<file path="config.mk">
export PLATFORM = ihp-sg13g2
export DESIGN_NAME = instr_fetch_ctrl
export DESIGN_NICKNAME = d
export VERILOG_FILES = /design/src/rtl/instr_fetch_ctrl.sv
export SDC_FILE = /design/constraint.sdc
export NUM_CORES = 1
export LEC_CHECK = 0
export BUFFER_PORTS_ARGS = -buffer_cell sg13g2_buf_1
export CAP_MARGIN = 5
export CORE_ASPECT_RATIO = 0.75
export CORE_UTILIZATION = 57
export DETAILED_ROUTE_END_ITERATION = 6
export PLACE_DENSITY_LB_ADDON = 0.2
export SYNTH_ARGS = -nofsm -noshare
export SYNTH_HDL_FRONTEND = slang
export SYNTH_SLANG_ARGS = --single-unit
</file>
<file path="constraint.sdc">
create_clock -name clk -period 3.1 [get_ports clk]
set_input_delay 0.31 -clock clk [delete_from_list [all_inputs] [get_ports clk]]
set_output_delay 0.31 -clock clk [all_outputs]
set_load 0.1 [all_outputs]
</file>
<file path="src/rtl/instr_fetch_ctrl.sv">
// instr_fetch_ctrl: sequential instruction fetch from a combinational ROM.
// Runs IDLE -> RUN -> HALTED, with stall, branch redirect and halt control.
//
// Ports:
//   clk           : clock, all state updates on the rising edge
//   reset         : synchronous active-high reset
//   start         : begin execution at START_ADDR (IDLE/HALTED only)
//   stall         : downstream not ready, freezes fetch state
//   branch_taken  : presented instruction redirects flow
//   branch_target : redirect address
//   halt_req      : presented instruction is a halt
//   rom_data      : ROM read data for rom_addr
//   rom_addr      : ROM read address (the pc register)
//   instr         : registered instruction presented downstream
//   instr_pc      : address instr was fetched from
//   instr_valid   : instr/instr_pc valid this cycle
//   busy          : high while in RUN
//   done          : high while HALTED
//   instr_count   : accepted instructions since start, saturating
module instr_fetch_ctrl #(
  parameter int ROM_SIZE    = 256,
  parameter int INSTR_WIDTH = 9,
  parameter int START_ADDR  = 0,
  localparam int ADDR_W     = $clog2(ROM_SIZE)
) (
  input  logic                   clk,
  input  logic                   reset,
  input  logic                   start,
  input  logic                   stall,
  input  logic                   branch_taken,
  input  logic [ADDR_W-1:0]      branch_target,
  input  logic                   halt_req,
  input  logic [INSTR_WIDTH-1:0] rom_data,
  output logic [ADDR_W-1:0]      rom_addr,
  output logic [INSTR_WIDTH-1:0] instr,
  output logic [ADDR_W-1:0]      instr_pc,
  output logic                   instr_valid,
  output logic                   busy,
  output logic                   done,
  output logic [15:0]            instr_count
);

  typedef enum logic [1:0] {
    S_IDLE   = 2'd0,
    S_RUN    = 2'd1,
    S_HALTED = 2'd2
  } state_t;

  localparam logic [ADDR_W-1:0] START_PC =
    ADDR_W'(START_ADDR);
  localparam logic [ADDR_W-1:0] PC_ONE =
    ADDR_W'(1);

  state_t                   state, state_n;
  logic [ADDR_W-1:0]        pc, pc_n;
  logic [INSTR_WIDTH-1:0]   instr_n;
  logic [ADDR_W-1:0]        instr_pc_n;
  logic                     valid_n;
  logic                     done_n;
  logic [15:0]              count_n;

  logic in_run;
  logic do_halt;
  logic do_br;
  logic do_stall;
  logic do_fetch;
  logic accept;

  // Mutually exclusive RUN actions in priority order.
  // Halt and branch only act on a valid presented instruction.
  assign in_run   = (state == S_RUN);
  assign do_halt  = in_run & instr_valid & halt_req;
  assign do_br    = in_run & instr_valid & branch_taken
                  & ~halt_req;
  assign do_stall = in_run & stall & ~do_halt & ~do_br;
  assign do_fetch = in_run & ~stall & ~do_halt & ~do_br;

  // Halt and branch consume the presented instruction
  // even when the downstream stage is stalling.
  assign accept = in_run & instr_valid
                & (~stall | do_halt | do_br);

  assign rom_addr = pc;
  assign busy     = in_run;

  always_comb begin
    state_n    = state;
    pc_n       = pc;
    instr_n    = instr;
    instr_pc_n = instr_pc;
    valid_n    = instr_valid;
    done_n     = done;
    count_n    = instr_count;

    if (accept && instr_count != 16'hFFFF) begin
      count_n = instr_count + 16'd1;
    end

    unique case (state)
      S_IDLE, S_HALTED: begin
        if (start) begin
          state_n = S_RUN;
          pc_n    = START_PC;
          valid_n = 1'b0;
          done_n  = 1'b0;
          count_n = 16'd0;
        end
      end
      S_RUN: begin
        unique case (1'b1)
          do_halt: begin
            state_n = S_HALTED;
            done_n  = 1'b1;
            valid_n = 1'b0;
          end
          do_br: begin
            // ROM data read this cycle is discarded: one bubble.
            pc_n    = branch_target;
            valid_n = 1'b0;
          end
          do_stall: begin
          end
          do_fetch: begin
            instr_n    = rom_data;
            instr_pc_n = pc;
            valid_n    = 1'b1;
            pc_n       = pc + PC_ONE;
          end
          default: begin
          end
        endcase
      end
      default: begin
        state_n = S_IDLE;
      end
    endcase
  end

  always_ff @(posedge clk) begin
    if (reset) begin
      state       <= S_IDLE;
      pc          <= START_PC;
      instr       <= '0;
      instr_pc    <= '0;
      instr_valid <= 1'b0;
      done        <= 1'b0;
      instr_count <= 16'd0;
    end else begin
      state       <= state_n;
      pc          <= pc_n;
      instr       <= instr_n;
      instr_pc    <= instr_pc_n;
      instr_valid <= valid_n;
      done        <= done_n;
      instr_count <= count_n;
    end
  end

endmodule

</file>
==> results of run 1 <==
[worst paths after layout]
path                                   endpoint  slack [ps]         from  cells past startpoint
worst max-delay path                       busy        1620     state[0]                      3
worst min-delay path                   instr[8]         250        reset                      2
worst max register to register  instr_count[14]        1720  instr_valid                      6
worst min register to register         instr[6]         300     instr[6]                      2
[cells in the final DEF, fill, tap and decap left out, types with 5 or more instances in the layout]
master | synthesis | final
inv_1 | 12 | 15
nand2_1 | 50 | 50
dfrbpq_1 | 45 | 45
tiehi | 1 | 45
nor2_1 | 24 | 24
nand4_1 | 10 | 10
a21o_1 | 7 | 7
a21oi_1 | 31 | 31
nand3_1 | 7 | 7
nor3_1 | 9 | 9
buf_1 | 6 | 78
o21ai_1 | 8 | 8
xnor2_1 | 5 | 5
or2_1 | 5 | 5
buf_4 | 0 | 9
[synthesized netlist by cell type, types with 5 or more instances]
cell type | n | area share
xnor2_1 | 5 | 0.017
or2_1 | 5 | 0.011
inv_1 | 12 | 0.016
nand2_1 | 50 | 0.086
nand3_1 | 7 | 0.015
a21o_1 | 7 | 0.021
buf_1 | 6 | 0.010
nor2_1 | 24 | 0.042
nand4_1 | 10 | 0.026
nor3_1 | 9 | 0.019
dfrbpq_1 | 45 | 0.53
a21oi_1 | 31 | 0.067
o21ai_1 | 8 | 0.017
[where the power goes]
part / internal [mW] / switching (mW)
Sequential: 0.793 / 0.00444
Combinational: 0.0189 / 0.0676
Clock: 0.110 / 0.123
Total: 0.922 / 0.195
[state kept, by name, summed over array words and instances, names as in the netlist]
signal       count
instr_pc         8
done             1
instr_valid      1
instr            9
instr_count     16
rom_addr         8
state            2
[cell families (layout without fill, tap and decap cells)]
| family | Yosys count | count (layout) | share of synthesized area |
|---|---|---|---|
| other cells | 1 | 45 | 0.001729 |
| flops | 45 | 45 | 0.5253 |
| xor+xnor | 9 | 9 | 0.03113 |
| compound gates | 51 | 51 | 0.1219 |
| mux | 2 | 2 | 0.008647 |
| buf+inv | 22 | 102 | 0.03459 |
| simple gates | 132 | 132 | 0.2767 |
[stage by stage]
stage | setup WS (ps) | cells | utilization
6_report | 1617 | 386 | 0.7286
4_1_cts | 1610 | 386 | 0.7286
5_1_grt | 1505 | 386 | 0.7286
2_1_floorplan | 1640 | 306 | -
3_5_place_dp | 1570 | 374 | 0.7078
3_3_place_gp | 1650 | 374 | 0.7078
[final cells by class]
cell class,instances,area share
Clock buffer,9,0.02537
Clock inverter,3,0.003171
Inverter,12,0.01268
Multi-Input combinational cell,194,0.3573
Sequential cell,45,0.4281
Tie cell,45,0.06342
Timing Repair Buffer,78,0.1099
[per-layer routing]
metal / share of wire / GRT usage
Metal2: 0.51 / 0.2035
Metal3: 0.45 / 0.1424
Metal4: 0.032 / 0
Metal5: 0.0034 / 0
==> metrics.cfg, run 1 <==
[timing]
timing.final.crit_period_ps = 1483
clock_skew_ps = 4.517
slew_headroom = 0.8208
hold_violations = 0
worst_pin_slew_ps = 449.3
drv_fanout = 0
hold_ws_ps = 247.4
timing.fmax_mhz = 674.1
setup_tns_ps = 0
drv_slew = 0
rsz0062_at_grt = false
post-route-period-util = 0.4785
setup_viol = 0

[global_routing]
grt_pass1_vias = 2300
overflow = 0
grt_pass1_wl_um = 14100
grt_max_degree = 9
antenna_found_initial = 0
grt_usage = 0.08492

[cells_and_area]
final_area_sq_mm = 0.005149
drive_above_1_share = 0.03627
multi_input_area_sq_mm = 0.001840
syn_to_final_growth_pct = 22.70
fillers = 359
final_nets = 408
antennaDiodeCount = 0
seq_area_sq_mm = 0.002205

[hold_path]
min_path_type = input pin to flop

[clock_tree]
clk_latency_ps = 230
cts_max_path_buffers = 2
post_cts_resize_count = 0
cts.sinks = 45
cts_buffers = 9
cts_tree = built
postCtsSetupBuffers = 0
cts-htree-levels = 3
cts.clk_slew.worst_paths_ps = 50
root_buffer = buf_4
hold_buffers = 0

[floorplanning]
dieWidth_um = 134.1
die_h_um = 109.3
core_area_sq_mm = 0.007067
rows = 19
die_area_sq_mm = 0.01466
nWellTaps = 0
pin_count = 67
start_util = 0.5938

[detailed_routing]
wl_metal2_um = 4457
drtAntennaViolNets = 0
avgRoutedWirePerCell_um = 22.59
drc = 0
drt_wl_total_um = 8721
metal3_length_um = 3957
vias_per_cell = 5.536
drt_iter0_drc = 95
vias = 2137
dr.pass1.iters = 4
metal4_length_um = 275

[power]
power_density_mw_per_mm2 = 217.0
total_power_mw = 1.117
leakagePower_nw = 133.0
ir_worst_vdd_v = 0.002503

[critical_path]
cp-end-kind = primary output
cpPeakStageDelay_ps = 390
critPathTopFamily = buffers and inverters
start_kind = flop
cp_cell_sequence = nand2b_2 > inv_1 > buf_1
critPathBufInv = 2
cp.arrival_ps = 1170
critPathMaxFanout = 7
worstPathRequired_ps = 2790
criticalPathCategory = flop to primary output
cp_slowest_cell = buf_1

[yosys]
yosysSeqAreaShare = 0.5253
yosys_warnings = 1
synth.avg_cell_area_sq_um = 16.02
yosys_most_used_dff = dfrbpq_1
netlist_area_sq_mm = 0.004197
ys_ff_latch = 45
syn_inst = 262
synth_cell_type_count = 31

[status]
status = completed

[place]
hpwl_um = 7103
placed_cell_area_sq_mm = 0.005002
portBuffers = 66
gp_congestion = 0.4964

[run]
drv_cap = 0

No activity file was read; power rests on OpenSTA's default activity.
==> run 2, diff against run 1 <==
--- a/config.mk
+++ b/config.mk
@@ -8,7 +8,7 @@
 export BUFFER_PORTS_ARGS = -buffer_cell sg13g2_buf_1
 export CAP_MARGIN = 5
 export CORE_ASPECT_RATIO = 0.75
-export CORE_UTILIZATION = 57
+export CORE_UTILIZATION = 53
 export DETAILED_ROUTE_END_ITERATION = 6
 export PLACE_DENSITY_LB_ADDON = 0.2
 export SYNTH_ARGS = -nofsm -noshare
==> constraint.sdc (replaced) <==
create_clock -name clk -period 1.5 [get_ports clk]
set_input_delay 0.15 -clock clk [delete_from_list [all_inputs] [get_ports clk]]
set_output_delay 0.15 -clock clk [all_outputs]
set_load 0.1 [all_outputs]
==> metrics.cfg, run 2 (synthesis gave the netlist of run 1 again) <==
[place]
gp_congestion = 0.4945  ; -0.38%
placed_cell_area_sq_mm = 0.005010  ; +0.15%
dp_cells = 375  ; +0.27%
portBuffers = 66  ; unchanged
preCtsSetupSlack_ps = 265.6  ; -1304 ps
hpwl_um = 6651  ; -6.4%

[critical_path]
critPathBufInv = 2  ; unchanged
start_kind = flop
cp_slowest_cell = buf_1
cp-end-kind = primary output
criticalPathCategory = flop to primary output
cp_cell_sequence = nand2b_2 > inv_1 > buf_1
cpPeakStageDelay_ps = 380  ; about the same
critPathMaxFanout = 7  ; unchanged
rrSetupSlack_ps = 270  ; -1450 ps
worstPathRequired_ps = 1350  ; -1440 ps
cp.arrival_ps = 1110  ; -60 ps
critPathTopFamily = buffers and inverters

[cells_and_area]
mostFrequentLayoutCell = buf_1
drive_above_1_share = 0.03618  ; -0.00009372
layout_common_cells = 79 x buf_1, 50 x nand2_1, 45 x dfrbpq_1, 45 x tiehi, 31 x a21oi_1
utilization = 0.6671  ; -0.06149
largest-register = instr_count
largest_register_ffs = 16  ; unchanged
syn_to_final_growth_pct = 22.87
final_nets = 409  ; +0.25%
final_area_sq_mm = 0.005157  ; +0.14%
largestRegisters = instr_count: 16 flops, instr: 9 flops
final_cells = 387  ; +0.26%
antennaDiodeCount = 0  ; unchanged

[clock_tree]
cts_tree = built
hold_buffers = 0  ; unchanged
root_buffer = buf_4
cts_max_path_buffers = 2  ; unchanged
cts.sinks = 45  ; unchanged
cts-htree-levels = 3  ; unchanged
post_cts_resize_count = 0  ; unchanged
clk_latency_ps = 220  ; about the same
cts_buffers = 9  ; unchanged
cts.clk_slew.worst_paths_ps = 40  ; about the same
postCtsSetupBuffers = 0  ; unchanged

[power]
power_density_mw_per_mm2 = 447.3  ; +110%
p_sw_frac = 0.1738  ; -0.0009765
ir_worst_vdd_v = 0.006892  ; +180%
p_seq_frac = 0.714  ; about the same
clkPwrFrac = 0.209  ; about the same
power.share.combinational = 0.076  ; about the same
p_switching_mw = 0.4010  ; +110%
p_int_mw = 1.905  ; +110%
leakagePower_nw = 174.7  ; +31%
total_power_mw = 2.306  ; +110%

[timing]
clock_skew_ps = 4.289  ; -0.2275 ps
setup_viol = 0  ; unchanged
drv_slew = 0  ; unchanged
timing.fmax_mhz = 795.5
worst_pin_slew_ps = 433.1  ; -16.26 ps
slew_headroom = 0.8273  ; +0.006483
hold_violations = 0  ; unchanged
timing.final.crit_period_ps = 1257
drv_fanout = 0  ; unchanged
rsz0062_at_grt = false
hold_ws_ps = 96.21  ; -151.2 ps
setup_tns_ps = 0  ; unchanged
setup_slack_ps = 242.9  ; -1374 ps
post-route-period-util = 0.8380

[detailed_routing]
dr.pass1.iters = 4  ; unchanged
drtAntennaViolNets = 0  ; unchanged
drc = 0  ; unchanged
metal4_length_um = 82  ; -70%
vias_per_cell = 5.357  ; -3.2%
drt_iter0_drc = 63  ; -34%
metal3_length_um = 3638  ; -8.1%
top_layer_used = Metal4
drt_wl_total_um = 8068  ; -7.5%
wl_metal2_um = 4346  ; -2.5%
vias = 2073  ; -3.0%
avgRoutedWirePerCell_um = 20.85  ; -7.7%

[global_routing]
grt_max_degree = 9  ; unchanged
grt_pass1_vias = 2134  ; -7.2%
grt_pass1_wl_um = 13100  ; -7.1%
antenna_found_initial = 0  ; unchanged
overflow = 0  ; unchanged
grt_usage = 0.07429  ; -0.01063

[floorplanning]
die_area_sq_mm = 0.01544  ; +5.3%
rows = 20  ; +1
nWellTaps = 0  ; unchanged
pin_count = 67  ; unchanged
core_area_sq_mm = 0.007729  ; +9.4%
start_util = 0.5430  ; -0.05088
die_h_um = 112.1  ; +2.5%
dieWidth_um = 137.8  ; +2.7%

[hold_path]
min_path_type = input pin to flop

[run]
drv_cap = 0  ; unchanged

[status]
status = completed

## run 2: final timing paths
check,startpoint,end,depth (start not counted)
max reg2reg,instr_count[0],instr_count[14],5
min reg2reg,instr_pc[4],instr_pc[4],2
max,state[0],busy,3
min,rom_data[5],instr[5],3
## run 2: final cells by class
class	count	area, sq um
clock inverter	3	16.33
sequential	45	2205
clock buffer	9	130.6
tie	45	326.6
multi-input combinational	194	1840
timing repair buffer	79	573.4
inverter	12	65.32
fill	411	2573
## run 2: tightest hold or removal path, cell delays in order
cell     delay, ps
buf_1           50
nand2_1         30
a21oi_1         50
## run 2: routing by layer
metal,GRT usage,up-vias
Metal1,-,1139
Metal5,0,-
Metal2,0.1887,911
Metal3,0.1186,23
Metal4,0,0
## run 2: power by group through the flow
stage / clock network, mW / logic, mW / registers (mW)
detailed placement: 0 / 0.175 / 1.67
global route: 0.550 / 0.194 / 1.65
global placement: 0 / 0.173 / 1.67
finish: 0.483 / 0.176 / 1.65
floorplan: 0 / 0.0804 / 1.72
CTS: 0.497 / 0.175 / 1.65
==> run 3, diff against run 2 <==
--- a/config.mk
+++ b/config.mk
@@ -5,10 +5,11 @@
 export SDC_FILE = /design/constraint.sdc
 export NUM_CORES = 1
 export LEC_CHECK = 0
+export ABC_AREA = 1
 export BUFFER_PORTS_ARGS = -buffer_cell sg13g2_buf_1
 export CAP_MARGIN = 5
 export CORE_ASPECT_RATIO = 0.75
-export CORE_UTILIZATION = 53
+export CORE_UTILIZATION = 48
 export DETAILED_ROUTE_END_ITERATION = 6
 export PLACE_DENSITY_LB_ADDON = 0.2
 export SYNTH_ARGS = -nofsm -noshare
==> constraint.sdc (replaced) <==
create_clock -name clk -period 1.1 [get_ports clk]
set_input_delay 0.11 -clock clk [delete_from_list [all_inputs] [get_ports clk]]
set_output_delay 0.11 -clock clk [all_outputs]
set_load 0.1 [all_outputs]
==> metrics.cfg, run 3 <==
[yosys]
synth_area_leaders = dfrbpq_1 55%, a21oi_1 9.2%, o21ai_1 6.8%
yosys_warnings = 1  ; unchanged
syn_inst = 269  ; +2.7%
synth_cell_type_count = 24  ; -23%
ys_top_cells_by_count = 45 x dfrbpq_1, 43 x inv_1, 41 x a21oi_1
ys_ff_latch = 45  ; unchanged
netlist_area_sq_mm = 0.004024  ; -4.1%
synth_top_cell_area_share = 0.5478  ; +0.02250
yosysSeqAreaShare = 0.5478  ; +0.02250
yosysMostFrequentCell = dfrbpq_1
synth.avg_cell_area_sq_um = 14.96  ; -6.6%
yosys_most_used_dff = dfrbpq_1
synth_top_area_cell = dfrbpq_1

[critical_path]
crit_start = state[1]
criticalPathCategory = flop to flop
cpPeakStageDelay_ps = 200  ; -180 ps
critPathBufInv = 3  ; +1
critPathTopFamily = simple AND/OR/NAND/NOR gates
worst-path-stages = 12  ; +9
cp_slowest_cell = dfrbpq_2
critPathMaxFanout = 3  ; -4
start_kind = flop
crit_end = instr_count[13]
worstPathRequired_ps = 1220  ; -130 ps
cp-end-kind = flop
worstRegToRegCells = 12  ; +7
cp_cell_sequence = inv_2 > nand2_2 > nor2b_2 > nand2_2 > nor2b_2 > nor2b_2 > buf_2 > nand4_1 > inv_1 > nand3_1 > a21oi_1 > nor2b_1
reg2reg_from = state[1]
rrSetupSlack_ps = -280  ; -550 ps
cp.arrival_ps = 1500  ; +390 ps
timing.critical_path.mode_cell = nor2b_2
rr_endpoint = instr_count[13]

[timing]
worst_pin_slew_ps = 425.4  ; -7.656 ps
post-route-period-util = 1.254
rsz0062_at_grt = true
hold_violations = 0  ; unchanged
timing.final.crit_period_ps = 1380
setup_slack_ps = -279.9  ; -522.8 ps
drv_fanout = 0  ; unchanged
clock_skew_ps = 5.554  ; +1.265 ps
drv_slew = 0  ; unchanged
hold_ws_ps = 24.90  ; -71.31 ps
setup_viol = 42  ; +42
slew_headroom = 0.8303  ; +0.003054
timing.fmax_mhz = 724.7

[run]
drv_cap = 0  ; unchanged

[detailed_routing]
drt_iter0_drc = 138  ; +120%
drt_wl_total_um = 9637  ; +19%
drc = 0  ; unchanged
wl_metal2_um = 5158  ; +19%
dr.pass1.iters = 4  ; unchanged
vias = 2387  ; +15%
metal3_length_um = 4110  ; +13%
avgRoutedWirePerCell_um = 19.71  ; -5.5%
metal4_length_um = 367  ; +350%
drtAntennaViolNets = 0  ; unchanged
vias_per_cell = 4.881  ; -8.9%

[clock_tree]
hold_buffers = 0  ; unchanged
cts-htree-levels = 3  ; unchanged
cts_buffers = 9  ; unchanged
cts.clk_slew.worst_paths_ps = 50  ; about the same
clk_latency_ps = 240  ; +20 ps
root_buffer = buf_4
cts_tree = built
cts.sinks = 45  ; unchanged
cts_max_path_buffers = 2  ; unchanged

[floorplanning]
rows = 20  ; unchanged
core_area_sq_mm = 0.007947  ; +2.8%
die_area_sq_mm = 0.01608  ; +4.2%
nWellTaps = 0  ; unchanged
die_h_um = 114.3  ; +2.0%
start_util = 0.5064  ; -0.03657
dieWidth_um = 140.7  ; +2.2%
pin_count = 67  ; unchanged

[cells_and_area]
mostFrequentLayoutCell = buf_1
largest-register = instr_count
seq_area_sq_mm = 0.002215  ; +0.49%
multi_input_area_sq_mm = 0.001671  ; -9.2%
layout_common_cells = 128 x buf_1, 45 x tiehi, 40 x inv_1
largestRegisters = instr_count: 16 flops, instr: 9 flops
final_cells = 489  ; +26%
utilization = 0.7781  ; +0.1109
final_nets = 509  ; +24%
drive_above_1_share = 0.2270  ; +0.1908
antennaDiodeCount = 0  ; unchanged
fillers = 346  ; -16%
largest_register_ffs = 16  ; unchanged
syn_to_final_growth_pct = 53.65

[power]
ir_worst_vdd_v = 0.01082  ; +57%
leakagePower_nw = 152.1  ; -13%
power_density_mw_per_mm2 = 578.8  ; +29%

[global_routing]
grt_max_degree = 9  ; unchanged
grt_pass1_vias = 2502  ; +17%
overflow = 0  ; unchanged
antenna_found_initial = 0  ; unchanged
grt_usage = 0.08618  ; +0.01190
grt_pass1_wl_um = 15140  ; +16%

[place]
portBuffers = 66  ; unchanged
hpwl_um = 7076  ; +6.4%
dp_cells = 447  ; +19%
gp_congestion = 0.5112  ; +3.4%

[status]
status = finished, violations left
violations = setup timing

[hold_path]
min_path_type = input pin to flop

-- run 3: cell types whose count changed after synthesis, moves of 7 or more --
cell,previous run,this run
a21o_1,7,0
a21oi_1,31,41
inv_1,12,43
nand2_1,50,24
nand4_1,10,2
o21ai_1,8,30
-- run 3: routing by layer --
layer | part of all wire | GRT usage | vias up
Metal5 | 0 | 0 | -
Metal4 | 0.038 | 0.005738 | 0
Metal3 | 0.43 | 0.1290 | 57
Metal2 | 0.54 | 0.2241 | 1027
Metal1 | - | - | 1303
-- run 3: final cells by class --
cell class	instances	share of cell area
Clock buffer	11	0.02347
Clock inverter	3	0.002641
Inverter	45	0.04431
Multi-Input combinational cell	171	0.2702
Sequential cell	45	0.3583
Tie cell	45	0.05282
Timing Repair Buffer	169	0.2482
-- run 3: power breakdown --
part	switching, mW	internal [mW]	total [mW]
clock	0.371	0.329	0.700
sequential	0.0203	2.28	2.30
combinational	0.400	0.175	0.575
-- run 3: logic make-up (layout without fill, tap and decap cells) --
logic type	count (synthesis)	count (layout)	share of synthesized area
simple gates	98	98	0.2087
compound gates	72	72	0.1628
buf+inv	52	228	0.07529
flops	45	45	0.5478
other cells	1	45	0.001803
xor+xnor	1	1	0.003607
-- run 3: how the worst min path moves through the flow --
stage | start | endpoint | slack, ps | depth (start not counted)
after floorplan | rom_data[0] | instr[0] | 210 | 2
after global placement | rom_data[0] | instr[0] | 270 | 3
after detailed placement | rom_data[0] | instr[0] | 270 | 3
after CTS | rom_data[0] | instr[0] | 20 | 3
after global routing | rom_data[6] | instr[6] | 2 | 3
final | rom_data[0] | instr[0] | 20 | 3
-- run 3: repair_timing --
action,in CTS,in global routing
resized for setup,43,19
pin swaps,18,8
setup endpoints to repair,39,43
setup buffers,34,7
endpoints found under the hold margin,0,0
-- run 3: worst reg2reg max path, stage delays in order, from the launching register on --
cell and delay [ps]:
dfrbpq_2 200, inv_2 30, nand2_2 50, nor2b_2 70, nand2_2 80, nor2b_2 100, nor2b_2 60, buf_2 90
nand4_1 180, inv_1 90, nand3_1 120, a21oi_1 100, nor2b_1 110
-- run 3: metrics by stage --
stage	power [mW]	TNS (ps)	area, sq um	setup WS [ps]
6_report	3.579	-7727	6183	-279.9
5_1_grt	3.698	-11360	6183	-361.1
4_1_cts	3.578	-3803	6096	-174.8
3_5_place_dp	2.796	-3903	5443	-192.1
3_3_place_gp	2.788	-2123	5443	-117.3
2_1_floorplan	2.675	-14450	4427	-605.3
